--- config.mk ---
export PLATFORM = asap7
export DESIGN_NAME = m2s_fifo_write_arbiter
export DESIGN_NICKNAME = d
export VERILOG_FILES = /design/src/rtl/m2s_arb_pkg.sv /design/src/rtl/m2s_rr_picker.sv /design/src/rtl/m2s_fifo_write_arbiter.sv
export SDC_FILE = /design/constraint.sdc
export NUM_CORES = 1
export LEC_CHECK = 0
export ABC_AREA = 1
export CORE_MARGIN = 1
export CORE_UTILIZATION = 57
export CORNER = WC
export CTS_BUF_LIST = BUFx8_ASAP7_75t_R
export CTS_CLUSTER_SIZE = 28
export DETAILED_ROUTE_END_ITERATION = 7
export DONT_BUFFER_PORTS = 1
export GPL_TIMING_DRIVEN = 0
export PLACE_DENSITY_LB_ADDON = 0.12
export SETUP_SLACK_MARGIN = 40.0
export SYNTH_ARGS = -nofsm -noshare
export SYNTH_HDL_FRONTEND = slang
export SYNTH_SLANG_ARGS = --single-unit
--- constraint.sdc ---
# times in ps, capacitances in fF
create_clock -name i_clock -period 365 [get_ports i_clock]
set_clock_uncertainty 5 [all_clocks]
set_input_delay 54.75 -clock i_clock [delete_from_list [all_inputs] [get_ports i_clock]]
set_output_delay 54.75 -clock i_clock [all_outputs]
set_load 10 [all_outputs]
--- src/rtl/m2s_arb_pkg.sv ---
// Shared definitions for the memory-to-stream FIFO write arbiter: FSM states and
// the round-robin pick function reused by other shared-slave arbiters.
package m2s_arb_pkg;

   typedef enum logic {
      IDLE    = 1'b0,
      GRANTED = 1'b1
   } arb_state_t;

   localparam int unsigned RR_MAX_REQ = 8;

   // First asserted index scanning upward from ptr with wrap over n requesters;
   // returns ptr when nothing is requesting.
   function automatic int unsigned rr_pick(input logic [RR_MAX_REQ-1:0] req,
                                           input int unsigned ptr,
                                           input int unsigned n);
      int unsigned idx;
      int unsigned sel;
      logic        found;
      sel   = ptr;
      found = 1'b0;
      for (int unsigned i = 0; i < RR_MAX_REQ; i++) begin
         idx = (ptr + i) % n;
         if (!found && (i < n) && (((req >> idx) & RR_MAX_REQ'(1)) != '0)) begin
            sel   = idx;
            found = 1'b1;
         end
      end
      return sel;
   endfunction

endpackage

--- src/rtl/m2s_rr_picker.sv ---
// Combinational round-robin priority picker: request vector and start pointer in,
// winning index and any-request flag out. No state, zero latency.
module m2s_rr_picker
   import m2s_arb_pkg::*;
#(
   parameter int unsigned NUM_REQ = 2,
   parameter int unsigned ID_W    = $clog2(NUM_REQ)
) (
   input  logic [NUM_REQ-1:0] i_req,
   input  logic [ID_W-1:0]    i_ptr,
   output logic [ID_W-1:0]    o_idx,
   output logic               o_any
);

   assign o_idx = ID_W'(rr_pick(RR_MAX_REQ'(i_req), 32'(i_ptr), NUM_REQ));
   assign o_any = |i_req;

endmodule

--- src/rtl/m2s_fifo_write_arbiter.sv ---
// Round-robin arbiter sharing the M2S FIFO write slave between Avalon-MM write masters.
// One arbitration cycle per grant, combinational data/backpressure path while granted.
module m2s_fifo_write_arbiter
   import m2s_arb_pkg::*;
#(
   parameter  int unsigned NUM_REQ   = 2,
   parameter  int unsigned DATA_W    = 32,
   parameter  int unsigned BURST_MAX = 8,
   localparam int unsigned ID_W      = $clog2(NUM_REQ),
   localparam int unsigned CNT_W     = $clog2(BURST_MAX + 1)
) (
   input  logic                      i_clock,
   input  logic                      i_reset,
   input  logic [NUM_REQ-1:0]        i_req_write,
   input  logic [NUM_REQ*DATA_W-1:0] i_req_writedata,
   output logic [NUM_REQ-1:0]        o_req_waitrequest,
   output logic                      o_fifo_address,
   output logic                      o_fifo_write,
   output logic [DATA_W-1:0]         o_fifo_writedata,
   input  logic                      i_fifo_waitrequest,
   output logic                      o_grant_valid,
   output logic [ID_W-1:0]           o_grant_id
);

   arb_state_t        r_state;
   arb_state_t        w_state_nxt;
   logic [ID_W-1:0]   r_grant_id;
   logic [ID_W-1:0]   r_rr_ptr;
   logic [CNT_W-1:0]  r_burst_cnt;
   logic [ID_W-1:0]   w_pick_idx;
   logic              w_pick_any;
   logic              w_granted;
   logic              w_gnt_write;
   logic              w_accept;
   logic              w_release;
   logic [DATA_W-1:0] w_req_data [NUM_REQ];

   for (genvar gi = 0; gi < NUM_REQ; gi++) begin : g_unpack
      assign w_req_data[gi] = i_req_writedata[gi*DATA_W +: DATA_W];
   end

   m2s_rr_picker #(
      .NUM_REQ (NUM_REQ),
      .ID_W    (ID_W)
   ) u_picker (
      .i_req (i_req_write),
      .i_ptr (r_rr_ptr),
      .o_idx (w_pick_idx),
      .o_any (w_pick_any)
   );

   // Reset blocks the data path in the same cycle so a mid-burst reset never leaks a write.
   assign w_granted   = (r_state == GRANTED) && !i_reset;
   assign w_gnt_write = i_req_write[r_grant_id];
   assign w_accept    = w_granted && w_gnt_write && !i_fifo_waitrequest;
   assign w_release   = w_granted &&
                        (!w_gnt_write || (w_accept && (r_burst_cnt == CNT_W'(BURST_MAX - 1))));

   always_ff @(posedge i_clock) begin
      if (i_reset) begin
         r_state <= IDLE;
      end else begin
         r_state <= w_state_nxt;
      end
   end

   always_comb begin
      w_state_nxt       = r_state;
      o_req_waitrequest = '1;
      o_fifo_write      = 1'b0;
      o_fifo_writedata  = '0;
      case (r_state)
         IDLE: begin
            if (w_pick_any) begin
               w_state_nxt = GRANTED;
            end
         end
         GRANTED: begin
            if (w_granted) begin
               o_fifo_write                  = w_gnt_write;
               o_fifo_writedata              = w_req_data[r_grant_id];
               o_req_waitrequest[r_grant_id] = i_fifo_waitrequest;
            end
            if (w_release) begin
               w_state_nxt = IDLE;
            end
         end
         default: w_state_nxt = IDLE;
      endcase
   end

   always_ff @(posedge i_clock) begin
      if (i_reset) begin
         r_grant_id  <= '0;
         r_rr_ptr    <= '0;
         r_burst_cnt <= '0;
      end else begin
         if ((r_state == IDLE) && w_pick_any) begin
            r_grant_id  <= w_pick_idx;
            r_burst_cnt <= '0;
         end else if (w_accept) begin
            r_burst_cnt <= r_burst_cnt + CNT_W'(1);
         end
         // Released master drops to lowest priority for the next arbitration.
         if (w_release) begin
            r_rr_ptr <= (r_grant_id == ID_W'(NUM_REQ - 1)) ? '0 : r_grant_id + ID_W'(1);
         end
      end
   end

   assign o_fifo_address = 1'b0;
   assign o_grant_valid  = w_granted;
   assign o_grant_id     = r_grant_id;

endmodule

== Word-level counts from Yosys, hierarchy flattened ==
Index checks and enable logic that the tools add are counted.
Operators by class
  bitwise logic cells: 4
  eq/ne operators: 1
  multiplexer cells: 19
  order comparisons: 3
  reductions and logical operators: 15
  shift-type cells: 2
  add/subtract/negate cells: 3
Operators with widths (count)
  2-to-1 mux 32 bit: 5
  2-to-1 mux 1 bit: 10
  logical AND 1 bit: 8
  adder 4 x 1 -> 4 bit, second input constant: 1
  == test 4 x 3 -> 1 bit, second input constant: 1
  logical NOT 1 bit: 4
  2-to-1 mux 2 bit: 2
  OR reduction 2 bit: 2
  right shift 2 x 1 -> 1 bit: 2
  adder 1 bit, second input constant: 2
  >= comparator 2 bit, second input constant: 1
  less-than comparator 1 x 2 -> 1 bit, second input constant: 1
  inverter 1 -> 2 bit: 1
  inverter 2 bit: 1
  bitwise OR 2 bit: 1
  one-hot mux 1 bit (2 select lines): 1
  demux 1 bit (select 1 bit): 1
  >= comparator 1 bit, second input constant: 1
  logical OR 1 bit: 1
  inverter 1 bit: 1
Word-level totals
  input port bits: 69
  flip-flop bits (word level): 7
  logic and storage cells: 51
  output and inout port bits: 38

== Longest topological paths before layout ==
Gate-level depths: netlist of run 1.
  word-level depth: 9
  mapped depth: 6
  gate-level depth less buffers: 6

== Hierarchy ==
Synthesis of run 1 repeated with hierarchy kept, for this count alone.
Unflattened totals
  cells, all modules: 143
  area, all modules: 15.382 um^2
Modules (own cells, without submodules)
  m2s_fifo_write_arbiter: cells an instance 139, area an instance 14.974 um^2, times used 1
  m2s_rr_picker: cells an instance 4, area an instance 0.408 um^2, times used 1

== Least setup slack after synthesis of run 1 ==
No wires, ideal clock.
  path type: register to output
  start: register r_state
  end: output o_fifo_writedata[23]
  cell stages (with the launch flop): 5
  arrival time: 324.3 ps
  path slack: -19.0 ps
  path through: DFFHQNx1 -> NOR2x2 -> BUFx2 -> OA21x2 -> OA21x2
Between the ends
  longest elaborated chain between the ends: 3
RTL lines
  from (decl): RTL line m2s_fifo_write_arbiter.sv:25  | arb_state_t r_state;
  from (signal assigned): RTL line m2s_fifo_write_arbiter.sv:63  | r_state <= w_state_nxt;
  logical AND 1 bit: RTL line m2s_fifo_write_arbiter.sv:53  | assign w_granted = (r_state == GRANTED) && !i_reset;
  named net o_grant_valid: RTL line m2s_fifo_write_arbiter.sv:21  | output logic o_grant_valid,
  2-to-1 mux 32 bit: RTL line m2s_fifo_write_arbiter.sv:79  | if (w_granted) begin
  2-to-1 mux 32 bit: RTL line m2s_fifo_write_arbiter.sv:72  | case (r_state)
  to (decl): RTL line m2s_fifo_write_arbiter.sv:19  | output logic [DATA_W-1:0] o_fifo_writedata,
The timed path passes the listed nets, and every way through them passes these cells.

== Worst setup path in the final report of run 1 ==
  start: register r_state
  end: output o_fifo_writedata[29]
The elaborated chain is that of the path after synthesis.

==> impl_metrics.env, run 1 <==
export IMPL_clockBufferDepth=2
export IMPL_routed_wl_um=368
export IMPL_antenna_cells=0
export IMPL_min_from="i_req_write[1]"
export IMPL_drtPass1Iterations=1
export IMPL_avgSynthCellArea_um2=0.1089
export IMPL_tns_ps=-1039
export IMPL_core_um2=23.88
export IMPL_fmax_mhz=2505
export IMPL_worstSetupPathType="reg2out"
export IMPL_synth_area_leaders="OA21x2, DFFHQNx1, BUFx2, NAND2x1, AOI21x1"
export IMPL_timing_rr_end="r_burst_cnt[1]$_SDFFE_PP0P_"
export IMPL_final_setup_viol_count=34
export IMPL_synth_top_area_cell="OA21x2"
export IMPL_synth_area_um2=14.16
export IMPL_die_area_um2=48.76
export IMPL_routedWlPerCell_um=2.067
export IMPL_viasPerCell=6.989
export IMPL_fin_ws_ps=-34.19
export IMPL_die_y_um=6.983
export IMPL_violations="negative setup slack"
export IMPL_post_route_min_period_ps=399.2
export IMPL_cts_root_buffer="BUFx8"
export IMPL_rows=18
export IMPL_post_dp_hpwl_um=309.4
export IMPL_final_core_util_pct=71.86
export IMPL_ys_seq_area_share_pct=14.42
export IMPL_ys_seq_elements=7
export IMPL_gp_congestion=0.5162
export IMPL_synthDominantCellAreaShare_pct=46.86
export IMPL_synth_async_reset_ratio_pct=0
export IMPL_r2r_slack_ps=42
export IMPL_start_util_pct=59.28
export IMPL_relSlewSlack_pct=72.93
export IMPL_cts_sinks=7
export IMPL_crit_path_start="r_state$_SDFF_PP0_"
export IMPL_grt_max_degree=11
export IMPL_cts_max_level=1
export IMPL_cts_buffers=3
export IMPL_drtAntennaViolNets=0
export IMPL_synthToLayoutAreaGrowth_pct=21.22
export IMPL_grt_pass1_wl_um=553
export IMPL_die_w_um=6.983
export IMPL_synth_cell_type_count=22
export IMPL_netlist_instances=130
export IMPL_fin_nets=212
export IMPL_final_cell_area_um2=17.16
export IMPL_cp_endpoint="o_fifo_writedata[29]"
export IMPL_grt_use_total_pct=8.730
export IMPL_regToRegStartpoint="o_grant_id$_SDFFE_PP0P_"
export IMPL_synth_top_cells_by_count="OA21x2, BUFx2, INVx1"
export IMPL_crit_required_ps=305
export IMPL_cts_tree="done"
export IMPL_rsz0062_at_grt="true"
export IMPL_status="complete, but fails checks"
export IMPL_synth_flop_cell="DFFHQNx1"
export IMPL_num_io_pins=107
export IMPL_synth_most_common_cell="OA21x2"
export IMPL_place_area_um2=15.41
export IMPL_synthesis_nets=199
export IMPL_hold_viol_final=0
export IMPL_detail_route_iter0_violations=0
export IMPL_arrival_ps=339
export IMPL_p_per_area_nw_per_um2=6012
export IMPL_drv_cap=0
export IMPL_endpoint_kind="output pin"
export IMPL_finalCritPeriodShare_pct=109.4
export IMPL_tightest_slew_ps=86.63
export IMPL_total_power_mw=0.1032
export IMPL_yosys_warnings=1
export IMPL_start_kind="register"
export IMPL_clk_pin_slew_worst_paths_ps=15
export IMPL_drv_slew=0
export IMPL_post_route_drc_count=0
export IMPL_layout_drive_gt1_share_pct=72.54
export IMPL_clock_latency_ps=59
export IMPL_vias=1244
export IMPL_vdd_ir_drop_max_mv=2.820
export IMPL_grt_remaining_overflow=0
export IMPL_crit_fanout=10
export IMPL_io_buffers=0
export IMPL_hold_class="in2reg"
export IMPL_grt_pass1_vias=1255
export IMPL_p_leak_nw=269.6
export IMPL_ff2ff_path_depth=7
## metrics by stage
| step | setup WS [ps] | hold WS, ps | cells |
|---|---|---|---|
| 5_1_grt | -43.01 | 4.606 | 178 |
| 3_3_place_gp | 10.85 | 43.02 | 166 |
| 6_report | -34.19 | 2.994 | 178 |
| 3_5_place_dp | 9.368 | 43.50 | 166 |
| 2_1_floorplan | 23.52 | 42.16 | 130 |
| 4_1_cts | -36.36 | 3.061 | 176 |
## report_power, final
part	switching, mW	leakage (nW)	total (mW)	internal, mW
Sequential	0.000444	18.3	0.0195	0.0191
Combinational	0.0349	241	0.0543	0.0191
Clock	0.00726	10.3	0.0294	0.0221
## registers in the layout (all words and copies together), names as in the netlist
name / count
r_rr_ptr: 1
o_grant_id: 1
r_burst_cnt: 4
r_state: 1
## worst min path at each step
stage | endpoint | cells past startpoint
floorplan | r_state$_SDFF_PP0_ | 1
global placement | r_state$_SDFF_PP0_ | 1
detailed placement | r_state$_SDFF_PP0_ | 1
CTS | r_state$_SDFF_PP0_ | 2
global route | r_state$_SDFF_PP0_ | 2
finish | r_state$_SDFF_PP0_ | 2
## worst max-delay path, stage by stage (launching register included)
cell,delay [ps]
DFFHQNx1,89
NOR2x2,43
BUFx12f,44
OA21x2,35
OA21x2,64
## routing by layer
layer  vias up  share of wire (%)  wire [um]  global-route usage [%]
M7           -                  0          0                       0
M5           0                 15         55                   7.478
M2         584                 32        118                   16.91
M3         123                 40        147                   15.03
M1         474                  -          -                       -
M4          63                 13         47                   4.167
M6           0                  0          0                       0
## cells by family (layout without fill, tap and decap cells)
group                  after synthesis  after routing  share of synthesized area (%)
AND/OR/NAND/NOR                     20             20                          14.93
flip-flops                           7              7                          14.42
buffers and inverters               21             33                          10.50
XOR/XNOR                             1              1                          1.133
AO/OA/AOI/OAI                       80             80                          58.70
other                                1              1                         0.3090
## final cells by class
class / count / area, um^2
tie: 1 / 0.04374
fill: 145 / 6.721
timing repair buffer: 8 / 0.5978
buffer: 12 / 1.691
sequential: 7 / 2.041
tap: 36 / 1.050
multi-input combinational: 101 / 10.76
inverter: 9 / 0.4082
clock buffer: 3 / 0.5249
clock inverter: 1 / 0.04374
## layout by cell type, fill, tap and decap left out, drive strengths merged
master / count
OAI21: 4
TIELO: 1
OA211: 1
AO22: 1
NOR2: 4
AO21: 4
NAND2: 9
INV: 10
NOR3: 1
AOI21: 4
OA21: 65
OAI22: 1
XOR2: 1
BUF: 23
DFFHQN: 7
AND2: 6
## timing repair
| item | in CTS | in global routing |
|---|---|---|
| setup endpoints to repair | 36 | 38 |
| pin swaps | 23 | 3 |
| gates resized for setup | 15 | 3 |
| setup buffers | 5 | 2 |
| hold buffers | 1 | 0 |
| hold endpoints to repair | 1 | 0 |
Note: power is estimated with default switching activity, not from simulation.
==> run 2: changes to the inputs <==
- SYNTH_HIERARCHICAL: not set -> 1
- SYNTH_MINIMUM_KEEP_SIZE: not set -> 0
- clock period: 365 -> 330 ps (I/O delays scaled with it)
==> run 2 against run 1 <==
The flow still finishes with violations (negative setup slack). Critical path depth did not move. Count of clock-buffer cells in the layout did not move. Core utilization rose by 7.3 points. Sequential share of layout area fell by 1.6 points. Via count rose by 8.6%. Highest routed layer unchanged. Largest cell class unchanged. Critical path type unchanged. First-iteration DRC count rose by 4. Non-clock buffer count rose by 8. Critical endpoint is now o_fifo_writedata[27]. Setup slack got worse by 32 ps.
==> impl_metrics.env, run 2 <==
export IMPL_status="complete, but fails checks"
export IMPL_violations="negative setup slack"
export IMPL_synth_top_cells_by_count="OA21x2, NAND2x1, BUFx2"
export IMPL_grt_pass1_vias=1336
export IMPL_p_leak_nw=306.5
export IMPL_grt_use_total_pct=8.751
export IMPL_detail_route_iter0_violations=4
export IMPL_vias=1351
export IMPL_fin_ws_ps=-65.95
export IMPL_clock_latency_ps=59
export IMPL_endpoint_kind="output pin"
export IMPL_fmax_mhz=2526
export IMPL_layout_drive_gt1_share_pct=73.62
export IMPL_hold_class="in2reg"
export IMPL_ff2ff_path_depth=8
export IMPL_io_buffers=0
export IMPL_synthToLayoutAreaGrowth_pct=28.34
export IMPL_worstSetupPathType="reg2out"
export IMPL_grt_max_degree=11
export IMPL_crit_required_ps=276
export IMPL_post_dp_hpwl_um=312.4
export IMPL_timing_rr_end="r_burst_cnt[0]$_SDFFE_PP0P_"
export IMPL_drv_cap=0
export IMPL_cts_hold_buf=0
export IMPL_synth_most_common_cell="OA21x2"
export IMPL_fillers=123
export IMPL_relSlewSlack_pct=73.59
export IMPL_clk_pin_slew_worst_paths_ps=16
export IMPL_clockBufferDepth=2
export IMPL_combPwrFrac_pct=61.9
export IMPL_p_int_mw=0.07962
export IMPL_rows=18
export IMPL_die_area_um2=51.75
export IMPL_cts_sinks=7
export IMPL_final_core_util_pct=79.18
export IMPL_synth_cell_type_count=23
export IMPL_synth_flop_cell="DFFHQNx1"
export IMPL_rsz0062_at_grt="true"
export IMPL_cts_root_buffer="BUFx8"
export IMPL_vdd_ir_drop_max_mv=3.453
export IMPL_start_util_pct=61.70
export IMPL_cp_endpoint="o_fifo_writedata[27]"
export IMPL_yosys_warnings=33
export IMPL_largest_reg_flops=4
export IMPL_p_seq_share_pct=15.5
export IMPL_cts_buffers=3
export IMPL_post_route_drc_count=0
export IMPL_regMostFlops="r_burst_cnt"
export IMPL_die_y_um=7.194
export IMPL_synth_top_area_cell="OA21x2"
export IMPL_finalCritPeriodShare_pct=120.0
export IMPL_synthesis_nets=212
export IMPL_p_switching_mw=0.06632
export IMPL_final_setup_viol_count=40
export IMPL_synth_async_reset_ratio_pct=0
export IMPL_synth_area_leaders="OA21x2, DFFHQNx1, NAND2x1, AOI21x1, BUFx2"
export IMPL_avgSynthCellArea_um2=0.1076
export IMPL_drv_slew=0
export IMPL_ys_seq_elements=7
export IMPL_tightest_slew_ps=84.50
export IMPL_switching_share_pct=45.35
export IMPL_arrival_ps=341
export IMPL_drtAntennaViolNets=0
export IMPL_cts_max_level=1
export IMPL_post_route_min_period_ps=395.9
export IMPL_grt_remaining_overflow=0
export IMPL_viasPerCell=6.789
export IMPL_drtPass1Iterations=2
export IMPL_fin_nets=233
export IMPL_core_um2=24.93
export IMPL_synthDominantCellAreaShare_pct=43.13
export IMPL_routedWlPerCell_um=1.965
export IMPL_gp_congestion=0.5245
export IMPL_crit_fanout=10
export IMPL_start_kind="register"
export IMPL_die_w_um=7.194
export IMPL_layout_common_cells="OA21x2, BUFx2, BUFx6f"
export IMPL_crit_path_start="r_state$_SDFF_PP0_"
export IMPL_num_io_pins=107
export IMPL_r2r_slack_ps=-14
export IMPL_regToRegStartpoint="r_state$_SDFF_PP0_"
export IMPL_synth_area_um2=15.38
export IMPL_grt_pass1_wl_um=576
export IMPL_routed_wl_um=391
export IMPL_p_per_area_nw_per_um2=7409
export IMPL_cts_tree="done"
export IMPL_netlist_instances=143
export IMPL_hold_viol_final=0
export IMPL_ys_seq_area_share_pct=13.27
export IMPL_pwr_share_clk_pct=22.7
export IMPL_final_common_cell="OA21x2"
export IMPL_hold_slack_ps=0.3884
export IMPL_antenna_cells=0
[run 2: cell count changes after synthesis, moves of 2 or more]
cell / delta
NOR2x1: +3
OAI21x1: -2
INVx2: +2
AND2x2: -3
NAND2x1: +6
AOI21x1: +3
[run 2: worst min-delay path by stage]
stage,slack (ps),from,cells after the start,endpoint
floorplan,63,i_reset,3,r_rr_ptr$_SDFFE_PP0P_
global placement,64,i_reset,3,r_rr_ptr$_SDFFE_PP0P_
detailed placement,65,i_reset,3,r_rr_ptr$_SDFFE_PP0P_
CTS,2,i_reset,3,r_rr_ptr$_SDFFE_PP0P_
global route,2,i_reset,3,r_rr_ptr$_SDFFE_PP0P_
finish,0.4,i_reset,3,r_rr_ptr$_SDFFE_PP0P_
[run 2: per-layer routing]
metal	share of wire (%)	wire length [um]	GRT usage, %	vias to the layer above
M7	0	0	0	-
M3	37	146	14.62	127
M5	14	56	8.375	0
M4	16	64	3.770	60
M6	0	0	0	0
M2	31	123	16.98	641
M1	-	-	-	523
[run 2: power by group through the flow]
| stage | Combinational, mW | Sequential [mW] | Clock, mW |
|---|---|---|---|
| 6_report | 0.0905 | 0.0226 | 0.0331 |
| 5_1_grt | 0.0929 | 0.0227 | 0.0344 |
| 4_1_cts | 0.0891 | 0.0226 | 0.0331 |
| 3_5_place_dp | 0.0783 | 0.0233 | 0 |
| 3_3_place_gp | 0.0778 | 0.0233 | 0 |
| 2_1_floorplan | 0.0751 | 0.0232 | 0 |
[run 2: cell type report]
class	instances	area, um^2	share of cell area (%)
Clock inverter	1	0.04374	0.2216
Buffer	12	1.575	7.976
Timing Repair Buffer	16	1.793	9.084
Multi-Input combinational cell	110	11.81	59.82
Tap cell	36	1.050	5.318
Tie cell	1	0.04374	0.2216
Inverter	13	0.8602	4.357
Clock buffer	3	0.5249	2.659
Sequential cell	7	2.041	10.34
[run 2: what timing repair did]
action | in CTS | in global routing
pin swaps | 8 | 5
gates resized for setup | 31 | 5
endpoints found under the setup margin | 42 | 43
setup buffers | 13 | 2
gates cloned | 1 | 0
[run 2: cell families (layout without fill, tap and decap cells)]
| kind of cell | after synthesis | count (layout) | share of synthesized area [%] |
|---|---|---|---|
| buf+inv | 25 | 45 | 11.94 |
| compound gates | 80 | 80 | 53.55 |
| flops | 7 | 7 | 13.27 |
| xor+xnor | 2 | 2 | 2.085 |
| other cells | 1 | 1 | 0.2844 |
| simple gates | 28 | 28 | 18.86 |
[run 2: critical path, cell delays in order, from the launching register on]
cell,delay [ps]
DFFHQNx1,91
NOR2x2,45
BUFx12f,44
OA21x2,35
OA21x2,64
[run 2: through the flow]
step / area [um^2] / power (mW) / setup TNS [ps] / instances / worst slack, ps
floorplan: 15.66 / 0.09827 / -20.49 / 143 / -2.562
global placement: 16.71 / 0.1010 / -250.5 / 179 / -12.52
detailed placement: 16.71 / 0.1016 / -285.9 / 179 / -13.90
CTS: 19.44 / 0.1448 / -2143 / 197 / -65.97
global route: 19.74 / 0.1500 / -2437 / 199 / -72.76
finish: 19.74 / 0.1463 / -2122 / 199 / -65.95
